===== src/rtl/qudou_pkg.sv =====
// qudou_pkg: shared timing defaults (10 ms clock) and counter width helper
package qudou_pkg;
  localparam int DEF_STABLE = 4;
  localparam int DEF_LONG = 100;
  localparam int DEF_REPEAT = 20;
  function automatic int cnt_w(input int n);
    return (n > 2) ? $clog2(n) : 1;
  endfunction
endpackage


===== src/rtl/qudou_ch.sv =====
// qudou_ch: one key channel with synchroniser, debounce, press/release, long-press and auto-repeat
module qudou_ch
  import qudou_pkg::*;
#(
  parameter int STABLE_CYCLES = DEF_STABLE,
  parameter int LONG_CYCLES = DEF_LONG,
  parameter int REPEAT_CYCLES = DEF_REPEAT
) (
  input  logic clock,
  input  logic reset_n,
  input  logic k,
  output logic keyout,
  output logic press_p,
  output logic release_p,
  output logic long_p,
  output logic repeat_p,
  output logic held_long
);
  localparam int DW = cnt_w(STABLE_CYCLES + 1);
  localparam int HW = cnt_w(LONG_CYCLES + 1);
  logic s1, s;
  logic [DW-1:0] dcnt;
  logic [HW-1:0] hcnt;
  logic flip, rel, long_hit;
  // accept a level change after STABLE_CYCLES disagreeing samples; release blocks any hold pulse
  always_comb begin
    flip = (s != keyout) && (dcnt == DW'(STABLE_CYCLES - 1));
    rel = flip && keyout;
    long_hit = keyout && !rel && (hcnt == HW'(LONG_CYCLES - 1));
  end
  // synchroniser, debounce counter, debounced level and edge pulses
  always_ff @(posedge clock or negedge reset_n) begin
    if (!reset_n) begin
      s1 <= 1'b0;
      s <= 1'b0;
      dcnt <= '0;
      keyout <= 1'b0;
      press_p <= 1'b0;
      release_p <= 1'b0;
    end else begin
      s1 <= k;
      s <= s1;
      dcnt <= (s == keyout || flip) ? '0 : dcnt + 1'b1;
      keyout <= flip ? s : keyout;
      press_p <= flip && s;
      release_p <= rel;
    end
  end
  // saturating hold counter and long-press level/pulse, all cleared on release
  always_ff @(posedge clock or negedge reset_n) begin
    if (!reset_n) begin
      hcnt <= '0;
      long_p <= 1'b0;
      held_long <= 1'b0;
    end else begin
      hcnt <= (!keyout || rel) ? '0 : (hcnt == HW'(LONG_CYCLES)) ? hcnt : hcnt + 1'b1;
      long_p <= long_hit;
      held_long <= !rel && (held_long || long_hit);
    end
  end
  if (REPEAT_CYCLES > 0) begin : g_rep
    localparam int RW = cnt_w(REPEAT_CYCLES);
    logic [RW-1:0] rcnt;
    logic wrap;
    assign wrap = rcnt == RW'(REPEAT_CYCLES - 1);
    // wrapping repeat counter that only runs while the long hold is active
    always_ff @(posedge clock or negedge reset_n) begin
      if (!reset_n) begin
        rcnt <= '0;
        repeat_p <= 1'b0;
      end else begin
        rcnt <= (!held_long || rel || wrap) ? '0 : rcnt + 1'b1;
        repeat_p <= held_long && !rel && wrap;
      end
    end
  end else begin : g_norep
    assign repeat_p = 1'b0;
  end
endmodule


===== src/rtl/qudou_multi.sv =====
// qudou_multi: bank of independent debounced key channels with polarity normalisation
module qudou_multi
  import qudou_pkg::*;
#(
  parameter int N_KEYS = 4,
  parameter int STABLE_CYCLES = DEF_STABLE,
  parameter int LONG_CYCLES = DEF_LONG,
  parameter int REPEAT_CYCLES = DEF_REPEAT,
  parameter int ACTIVE_HIGH = 1
) (
  input  logic              clock,
  input  logic              reset_n,
  input  logic [N_KEYS-1:0] keyin,
  output logic [N_KEYS-1:0] keyout,
  output logic [N_KEYS-1:0] press_p,
  output logic [N_KEYS-1:0] release_p,
  output logic [N_KEYS-1:0] long_p,
  output logic [N_KEYS-1:0] repeat_p,
  output logic [N_KEYS-1:0] held_long
);
  logic [N_KEYS-1:0] k;
  assign k = (ACTIVE_HIGH != 0) ? keyin : ~keyin;
  for (genvar i = 0; i < N_KEYS; i++) begin : g_ch
    qudou_ch #(
      .STABLE_CYCLES(STABLE_CYCLES),
      .LONG_CYCLES(LONG_CYCLES),
      .REPEAT_CYCLES(REPEAT_CYCLES)
    ) u_ch (
      .clock(clock),
      .reset_n(reset_n),
      .k(k[i]),
      .keyout(keyout[i]),
      .press_p(press_p[i]),
      .release_p(release_p[i]),
      .long_p(long_p[i]),
      .repeat_p(repeat_p[i]),
      .held_long(held_long[i])
    );
  end
endmodule


===== config.mk =====
export PLATFORM = asap7
export DESIGN_NAME = qudou_multi
export DESIGN_NICKNAME = d
export VERILOG_FILES = /design/src/rtl/qudou_pkg.sv /design/src/rtl/qudou_ch.sv /design/src/rtl/qudou_multi.sv
export SDC_FILE = /design/constraint.sdc
export NUM_CORES = 1
export LEC_CHECK = 0
export ABC_AREA = 1
export BUFFER_PORTS_ARGS = -buffer_cell BUFx2_ASAP7_75t_R
export CAP_MARGIN = 20
export CORE_ASPECT_RATIO = 2
export CORE_MARGIN = 1
export CORE_UTILIZATION = 30
export CORNER = TC
export CTS_CLUSTER_SIZE = 28
export DETAILED_ROUTE_END_ITERATION = 6
export GPL_ROUTABILITY_DRIVEN = 0
export PLACE_DENSITY_LB_ADDON = 0.3
export SYNTH_ARGS = -nofsm -noshare
export SYNTH_HDL_FRONTEND = slang
export SYNTH_HIERARCHICAL = 1
export SYNTH_MINIMUM_KEEP_SIZE = 0
export SYNTH_SLANG_ARGS = --single-unit
export TNS_END_PERCENT = 1

===== constraint.sdc =====
# times in ps, capacitances in fF
create_clock -name clock -period 516 [get_ports clock]
set_input_delay 51.6 -clock clock [delete_from_list [all_inputs] [get_ports clock]]
set_output_delay 51.6 -clock clock [all_outputs]
set_load 2 [all_outputs]

==> qor.yml, run 1 <==
cp-end-kind: "output port"
fmax_ghz: 4.259
fin_cells: 698
io_buffers: 29
rsz0062_at_grt: "no"
synth.yosys.seq_area_share: 0.5466
path_class: "flop to output port"
start_util: 0.3030
dp_cells: 674
num_vias: 3384
total_leakage_power_uw: 0.04504
core_um2: 210.5
cts_setup_buffers: 0
track_usage: 0.03925
clk_latency_ps: 66
async_flop_share: 1.000
cts_buffers: 9
cts.clk_slew.worst_paths_ps: 28
power_density_nw_per_um2: 5973
synthFlopType: "DFFASRHQNx1"
synth_most_common_cell: "DFFASRHQNx1"
cts_sinks: 92
worst_pin_slew_ps: 229.5
synthTopCellsByArea: "DFFASRHQNx1 (55%), NOR2x1 (12%), XOR2x2 (6.0%)"
synth_cells: 408
nets: 547
htree_num_levels: 3
drt_iter0_markers: 72
syn_area_um2: 63.80
synthDistinctLibCells: 20
regMostFlops: "g_ch.u_ch/hcnt"
maxCapViolations: 0
yosysTopAreaCellShare: 0.5466
die_x_um: 12.31
setup_viol: 0
grt.overflow.total: 0
drive_above_1_share: 0.2308
wl_per_cell_um: 1.182
synth-warning-count: 36
grt_pass1_vias: 3219
clockRootBuffer: "BUFx4"
arrival_ps: 183
min_path_type: "input port to async pin"
yosysTopAreaCell: "DFFASRHQNx1"
grt_max_degree: 71
routed_via_density: 4.848
rows: 76
post-route-period-util: 0.4551
pin_count: 30
die_area_um2: 278.5
largest_register_ffs: 28
cts_tree: "done"
die_h_um: 22.62
num-fill-cells: 1041
ys_ff_latch: 92
top_regs: "g_ch.u_ch/hcnt: 28 flops, g_ch.u_ch/g_rep.rcnt: 20 flops, g_ch.u_ch/dcnt: 12 flops"
skew_ps: 4.202
status: "finished, final reports clean"
cts_resized: 0
peakVddDrop_uv: 2401
grt_pass1_wl_mm: 1.417
crit_required_ps: 464
drc_errors: 0
relSlewSlack: 0.2830
routed_wl_um: 825
fin_setup_tns_ps: 0
cts_buffer_depth: 2
hold_viol: 0
drv_slew: 0
drtPass1Iterations: 3
start_kind: "flop"
cts-hold-fix-buffers: 8
period_needed_ps: 234.8
antenna_left: 0
dp_hpwl_um: 599.1
cp_max_fo: 4
syn_avg_cell_area_um2: 0.1564
area_growth_pct: 18.88
synth_common_cells: "DFFASRHQNx1 (92), NOR2x1 (84), INVx1 (76)"
n_antenna_cell: 0
[cells by family (layout without fill, tap and decap cells)]
family	count (synthesis)	in the layout	share of synthesized area
compound gates	36	36	0.06764
xor+xnor	32	32	0.08044
buf+inv	84	134	0.06490
flops	92	92	0.5466
other cells	4	92	0.002742
simple gates	160	160	0.2377
[worst paths after layout]
check | slack (ps) | cells past startpoint | endpoint | from
max in group asynchronous | 366 | 2 | g_ch[2].u_ch/dcnt[2]$_DFF_PN0_ | reset_n
worst max register to register | 296 | 4 | g_ch[0].u_ch/hcnt[5]$_DFFE_PN0P_ | g_ch[0].u_ch/dcnt[0]$_DFF_PN0_
worst min-delay path | 10 | 1 | g_ch[1].u_ch/g_rep.rcnt[0]$_DFF_PN0_ | reset_n
worst max-delay path | 281 | 2 | keyout[2] | g_ch[2].u_ch/keyout$_DFFE_PN0P_
min in group clock | 17 | 3 | g_ch[3].u_ch/s1$_DFF_PN0_ | keyin[3]
worst min register to register | 46 | 1 | g_ch[0].u_ch/s$_DFF_PN0_ | g_ch[0].u_ch/s1$_DFF_PN0_
[placed cells by master, fill, tap and decap left out, types with 9 or more instances in the layout]
cell type,n
AND2x2,20
AO21x1,12
NOR2x1,84
DFFASRHQNx1,92
BUFx2,36
INVx1,76
TIEHIx1,92
NAND2x1,24
BUFx4,9
OAI21x1,12
XOR2x2,24
[critical path, cell delays in order, from the launching register on]
cell         delay (ps)
DFFASRHQNx1          79
INVx1                16
BUFx2                23
[final cells by class]
type,count,area [um^2],area share
flip-flops and latches,92,34.88,0.4598
clock buffers,9,0.9185,0.01211
multi-input cells,228,24.61,0.3245
repair buffers,38,2.799,0.03691
tie cells,92,4.024,0.05306
inverters,80,3.558,0.04691
well taps,152,4.432,0.05844
clock inverters,7,0.6269,0.008266
[report_power, final]
part	switching [uW]	internal, uW	leakage (uW)
Sequential	27.8	171	0.0136
Combinational	82.8	57.7	0.0296
Clock	74.9	38.5	0.00182
[per-stage QoR]
stage | hold slack [ps] | instance area, um^2 | worst slack, ps | power (uW) | utilization
after floorplan | 30.44 | 67.65 | 329.9 | 332.8 | -
after global placement | 47.17 | 73.72 | 304.4 | 342.7 | 0.3501
after detailed placement | 47.23 | 73.72 | 300.7 | 343.8 | 0.3501
after CTS | 13.10 | 75.85 | 277.9 | 458.7 | 0.3602
after global routing | 11.95 | 75.85 | 271.0 | 473.0 | 0.3602
final | 10.26 | 75.85 | 281.2 | 453.0 | 0.3602
[layer usage]
layer  wire (um)  share of wire  GRT usage  up-vias
M1             -              -          -     1381
M2           339           0.41    0.08875     1879
M3           401           0.49    0.07400      101
M4            61          0.074    0.01344       23
M5            23          0.028    0.01770        0
M6             0              0          0        0
M7             0              0          0        -
Note: power is estimated with default switching activity, not from simulation.
==> run 2: changes to the inputs <==
ABC_AREA = 0   (was 1)
clock period = 220 ps   (was 516 ps; I/O delays follow)
==> run 2 against run 1 <==
Compared with the run above:
- final area up 0.13%
- sequential cell count unchanged
- clock skew up 1.5 ps
- die area fell by 6.8%
- via count is 6.5% higher
- hold slack better by 2.8 ps
- critical path depth grew 2
- synthesized cell count down 13%
- sequential power up 110%
- clock power grew to 2.6 times the previous value
- routed wire length rose by 7.2%
- cell count shrank 1.0%
==> qor.yml, run 2 <==
status: "finished, final reports clean"
start_util: 0.3038
die_area_um2: 259.6
ys_ff_latch: 92
rows: 73
num-fill-cells: 945
grt_pass1_wl_mm: 1.529
worst_pin_slew_ps: 126.4
synth_most_common_cell: "DFFASRHQNx1"
rrSetupSlack_ps: 3
regMostFlops: "g_ch.u_ch/hcnt"
synth_common_cells: "DFFASRHQNx1 (92), INVx1 (52), AND2x2 (28), NOR2x1 (28), AND3x1 (24)"
m4_length_um: 63
grt.overflow.total: 0
multi_input_comb_area_um2: 21.40
clk_latency_ps: 67
synth-warning-count: 36
dp_hpwl_um: 629.1
clockRootBuffer: "BUFx4"
top_regs: "g_ch.u_ch/hcnt: 28 flops, g_ch.u_ch/g_rep.rcnt: 20 flops, g_ch.u_ch/dcnt: 12 flops"
post-route-period-util: 0.9856
rsz0062_at_grt: "yes"
peakVddDrop_uv: 4141
cts_buffers: 9
cp-end-kind: "flop"
relSlewSlack: 0.6049
seq_area_um2: 34.88
drtPass1Iterations: 3
cts_tree: "done"
htree_num_levels: 3
synthDistinctLibCells: 23
routed_via_density: 5.217
routedLengthm2_um: 359
top_layer_used: "M5"
syn_area_um2: 58.85
yosysTopAreaCellShare: 0.5927
start_kind: "flop"
arrival_ps: 268
slowest_stage: "DFFASRHQNx1"
n_antenna_cell: 0
synth_cells: 356
drv_slew: 0
antenna_left: 0
nets: 546
hold_viol: 0
cts_setup_buffers: 0
synth.yosys.seq_area_share: 0.5927
skew_ps: 5.677
power_uw: 1081
pin_count: 30
wl_per_cell_um: 1.279
async_flop_share: 1.000
critical_path.max_stage_delay_ps: 65
cts_buffer_depth: 2
die_x_um: 11.90
fmax_ghz: 4.612
track_usage: 0.04516
cts.clk_slew.worst_paths_ps: 33
die_h_um: 21.81
routed_wl_um: 884
yosysTopAreaCell: "DFFASRHQNx1"
period_needed_ps: 216.8
area_growth_pct: 29.06
path_class: "flop to flop"
grt_max_degree: 30
maxCapViolations: 0
core_um2: 193.7
setup_viol: 0
io_buffers: 29
num_vias: 3605
syn_avg_cell_area_um2: 0.1653
power_density_nw_per_um2: 14230
synthTopCellsByArea: "DFFASRHQNx1 (59%), XOR2x2 (5.5%), AND2x2 (4.2%)"
crit_required_ps: 271
cts_sinks: 92
path_cells: "OR4x2 > OR3x1 > XOR2x2 > AND2x4"
drt_iter0_markers: 57
largest_register_ffs: 28
min_path_type: "input port to async pin"
route.m3.wl_um: 437
cp.buffers_inverters: 0
drc_errors: 0
mostFrequentLayoutCells: "DFFASRHQNx1 (92), TIEHIx1 (92), INVx1 (52)"
drive_above_1_share: 0.3651
total_leakage_power_uw: 0.05196
grt_pass1_vias: 3356
synthFlopType: "DFFASRHQNx1"
fin_setup_tns_ps: 0
cp_max_fo: 2
crit_family: "simple AND/OR/NAND/NOR gates"
run 2: where the power goes:
group / switching, uW / internal, uW
clock network: 196 / 98.5
registers: 32.9 / 388
logic: 172 / 193
total: 401 / 680
run 2: path summary, 6_finish.rpt:
path                                                  start                          endpoint  depth (start not counted)
setup / recovery           g_ch[3].u_ch/hcnt[1]$_DFFE_PN0P_  g_ch[3].u_ch/hcnt[6]$_DFFE_PN0P_                          4
hold / removal                                      reset_n  g_ch[2].u_ch/hcnt[4]$_DFFE_PN0P_                          5
setup reg to reg           g_ch[3].u_ch/hcnt[1]$_DFFE_PN0P_  g_ch[3].u_ch/hcnt[6]$_DFFE_PN0P_                          4
hold reg to reg                   g_ch[3].u_ch/s1$_DFF_PN0_          g_ch[3].u_ch/s$_DFF_PN0_                          1
max in group asynchronous                           reset_n     g_ch[1].u_ch/long_p$_DFF_PN0_                          5
min in group clock                                 keyin[1]         g_ch[1].u_ch/s1$_DFF_PN0_                          5
run 2: cell families after synthesis:
| group | share of synthesized area |
|---|---|
| buffers and inverters | 0.04262 |
| AO/OA/AOI/OAI | 0.08127 |
| flip-flops | 0.5927 |
| other | 0.002973 |
| XOR/XNOR | 0.06541 |
| AND/OR/NAND/NOR | 0.2151 |
run 2: area by class of cell:
class | count | share of cell area
multi-input cells | 204 | 0.2818
clock buffers | 9 | 0.01209
inverters | 56 | 0.03302
well taps | 146 | 0.05606
flip-flops and latches | 92 | 0.4592
tie cells | 92 | 0.05299
clock inverters | 7 | 0.01382
repair buffers | 85 | 0.09100
run 2: what timing repair did:
item | in CTS | in global routing
setup endpoints to repair | 0 | 4
endpoints found under the hold margin | 33 | 0
hold buffers | 20 | 0
gates resized for setup | 0 | 2
run 2: metal layers:
layer,global-route usage,up-vias
M7,0,-
M6,0,0
M5,0.01941,0
M4,0.01422,23
M3,0.08535,131
M2,0.1044,2024
M1,-,1427
run 2: tightest hold or removal path: stages:
cell    delay (ps)
BUFx2           13
BUFx2           15
BUFx2           16
BUFx3           21
BUFx6f          26
run 2: per-stage QoR:
stage               instances  hold slack, ps  setup WS, ps  utilization  cell area (um^2)
floorplan                 444          0.8373        -16.40            -             62.69
global placement          655           27.46         10.93       0.3738             72.40
detailed placement        655           27.48         7.722       0.3738             72.40
CTS                       691           13.33         2.333       0.3915             75.83
global route              691           11.79       -0.7689       0.3921             75.95
finish                    691           13.08         3.172       0.3921             75.95
==> run 3: changes to the inputs <==
PLACE_DENSITY = 0.44   (was unset)
PLACE_DENSITY_LB_ADDON = unset   (was 0.3)
==> run 3 against run 2 <==
Compared with the run above:
- critical path depth unchanged
- sequential power about the same
- utilization is essentially flat
- die area unchanged
- sequential cell count is the same
- hold slack improved by 2.4 ps
- routed wire length is 1.0% lower
- first-iteration DRC count up 39%
- combinational power is 1% lower
- power increased by 0.45%
- clock-buffer cell count grew 5
- cell count rose by 0.58%
- largest power group unchanged
- highest routed layer unchanged
==> qor.yml, run 3 (same netlist as run 2, synthesis figures left out) <==
rows: 73
skew_ps: 4.233
rrSetupSlack_ps: 4
arrival_ps: 266
dp_hpwl_um: 628.5
status: "finished, final reports clean"
rsz0062_at_grt: "yes"
regMostFlops: "g_ch.u_ch/hcnt"
worst_pin_slew_ps: 151.3
nets: 550
startpoint: "g_ch[3].u_ch/hcnt[2]$_DFFE_PN0P_"
drv_slew: 0
relSlewSlack: 0.5273
cts.clk_slew.worst_paths_ps: 26
core_um2: 193.7
start_kind: "flop"
clk_latency_ps: 66
crit_required_ps: 270
path_class: "flop to flop"
die_h_um: 21.81
drt_iter0_markers: 79
antenna_left: 0
cts_resized: 0
setup_viol: 0
reg2reg_to: "g_ch[3].u_ch/hcnt[6]$_DFFE_PN0P_"
drive_above_1_share: 0.3661
grt_pass1_wl_mm: 1.516
clockRootBuffer: "BUFx4"
num_vias: 3587
period_needed_ps: 215.6
grt_max_degree: 32
cts_buffer_depth: 2
total_leakage_power_uw: 0.05268
routed_via_density: 5.161
grt_pass1_vias: 3375
fin_setup_tns_ps: 0
cp_max_fo: 2
wl_per_cell_um: 1.259
cts_sinks: 92
cp-end-kind: "flop"
reg2regPathDepth: 4
drc_errors: 0
routed_wl_um: 875
track_usage: 0.04568
start_util: 0.3038
die_x_um: 11.90
drtPass1Iterations: 3
post-route-period-util: 0.9799
mostFrequentLayoutCells: "DFFASRHQNx1 (92), TIEHIx1 (92), INVx1 (52)"
top_regs: "g_ch.u_ch/hcnt: 28 flops, g_ch.u_ch/g_rep.rcnt: 20 flops, g_ch.u_ch/dcnt: 12 flops"
r2r_start: "g_ch[3].u_ch/hcnt[2]$_DFFE_PN0P_"
peakVddDrop_uv: 3277
io_buffers: 29
hold_ws_ps: 15.51
power_density_nw_per_um2: 14280
grt.overflow.total: 0
min_path_type: "input port to async pin"
power_uw: 1086
cts_tree: "done"
die_area_um2: 259.6
area_growth_pct: 29.21
cts_buffers: 9
maxCapViolations: 0
pin_count: 30
fmax_ghz: 4.639
n_antenna_cell: 0
hold_viol: 0
htree_num_levels: 3
largest_register_ffs: 28
-- run 3: changes by cell type in the layout (fill, tap and decap cells not counted), moves of 2 or more --
| cell | delta |
|---|---|
| INVx6 | -3 |
| NOR2x1 | +2 |
| BUFx10 | +2 |
| NOR2x2 | -2 |
| BUFx3 | +4 |
| BUFx2 | +2 |
-- run 3: power breakdown --
group          switching [uW]  internal (uW)  leakage (uW)
combinational             169            192        0.0368
sequential               33.0            389        0.0136
clock                     163            140       0.00227
total                     365            721        0.0527
-- run 3: worst max-delay path: stages, from the launching register on --
cell and delay (ps):
DFFASRHQNx1 64, OR4x2 49, OR3x1 33, XOR2x2 36, AND2x4 18
-- run 3: cell type report --
cell class,count,area (um^2)
fill,993,117.7
sequential,92,34.88
multi-input combinational,204,21.29
timing repair buffer,89,7.261
tap,146,4.257
tie,92,4.024
inverter,56,2.508
clock buffer,14,1.648
clock inverter,2,0.1750
-- run 3: worst max path at each step --
stage | endpoint | slack (ps)
6_report | g_ch[3].u_ch/hcnt[6]$_DFFE_PN0P_ | 4
3_3_place_gp | g_ch[3].u_ch/hcnt[6]$_DFFE_PN0P_ | 9
4_1_cts | g_ch[0].u_ch/hcnt[6]$_DFFE_PN0P_ | 3
2_1_floorplan | g_ch[0].u_ch/hcnt[6]$_DFFE_PN0P_ | -16
3_5_place_dp | g_ch[0].u_ch/hcnt[6]$_DFFE_PN0P_ | 8
5_1_grt | g_ch[0].u_ch/hcnt[6]$_DFFE_PN0P_ | -0.9
-- run 3: per-stage QoR --
| stage | utilization | cell area, um^2 | setup WS, ps | cells |
|---|---|---|---|---|
| 2_1_floorplan | - | 62.69 | -16.40 | 444 |
| 3_3_place_gp | 0.3756 | 72.75 | 9.473 | 659 |
| 3_5_place_dp | 0.3756 | 72.75 | 8.325 | 659 |
| 4_1_cts | 0.3921 | 75.96 | 3.187 | 694 |
| 6_report | 0.3925 | 76.03 | 4.421 | 695 |
| 5_1_grt | 0.3925 | 76.03 | -0.9208 | 695 |
-- run 3: layer usage --
metal  vias to the layer above  track usage  routed length, um  part of all wire
M3                          78      0.08126                410              0.47
M6                           0            0                  0                 0
M2                        2052       0.1062                385              0.44
M1                        1435            -                  -                 -
M5                           0      0.01925                 27             0.031
M4                          22      0.02118                 51             0.058
M7                           -            0                  0                 0
-- run 3: what timing repair did --
action | CTS | global route
endpoints found under the hold margin | 35 | 1
setup buffers | 0 | 0
hold buffers | 19 | 1
setup endpoints to repair | 0 | 2
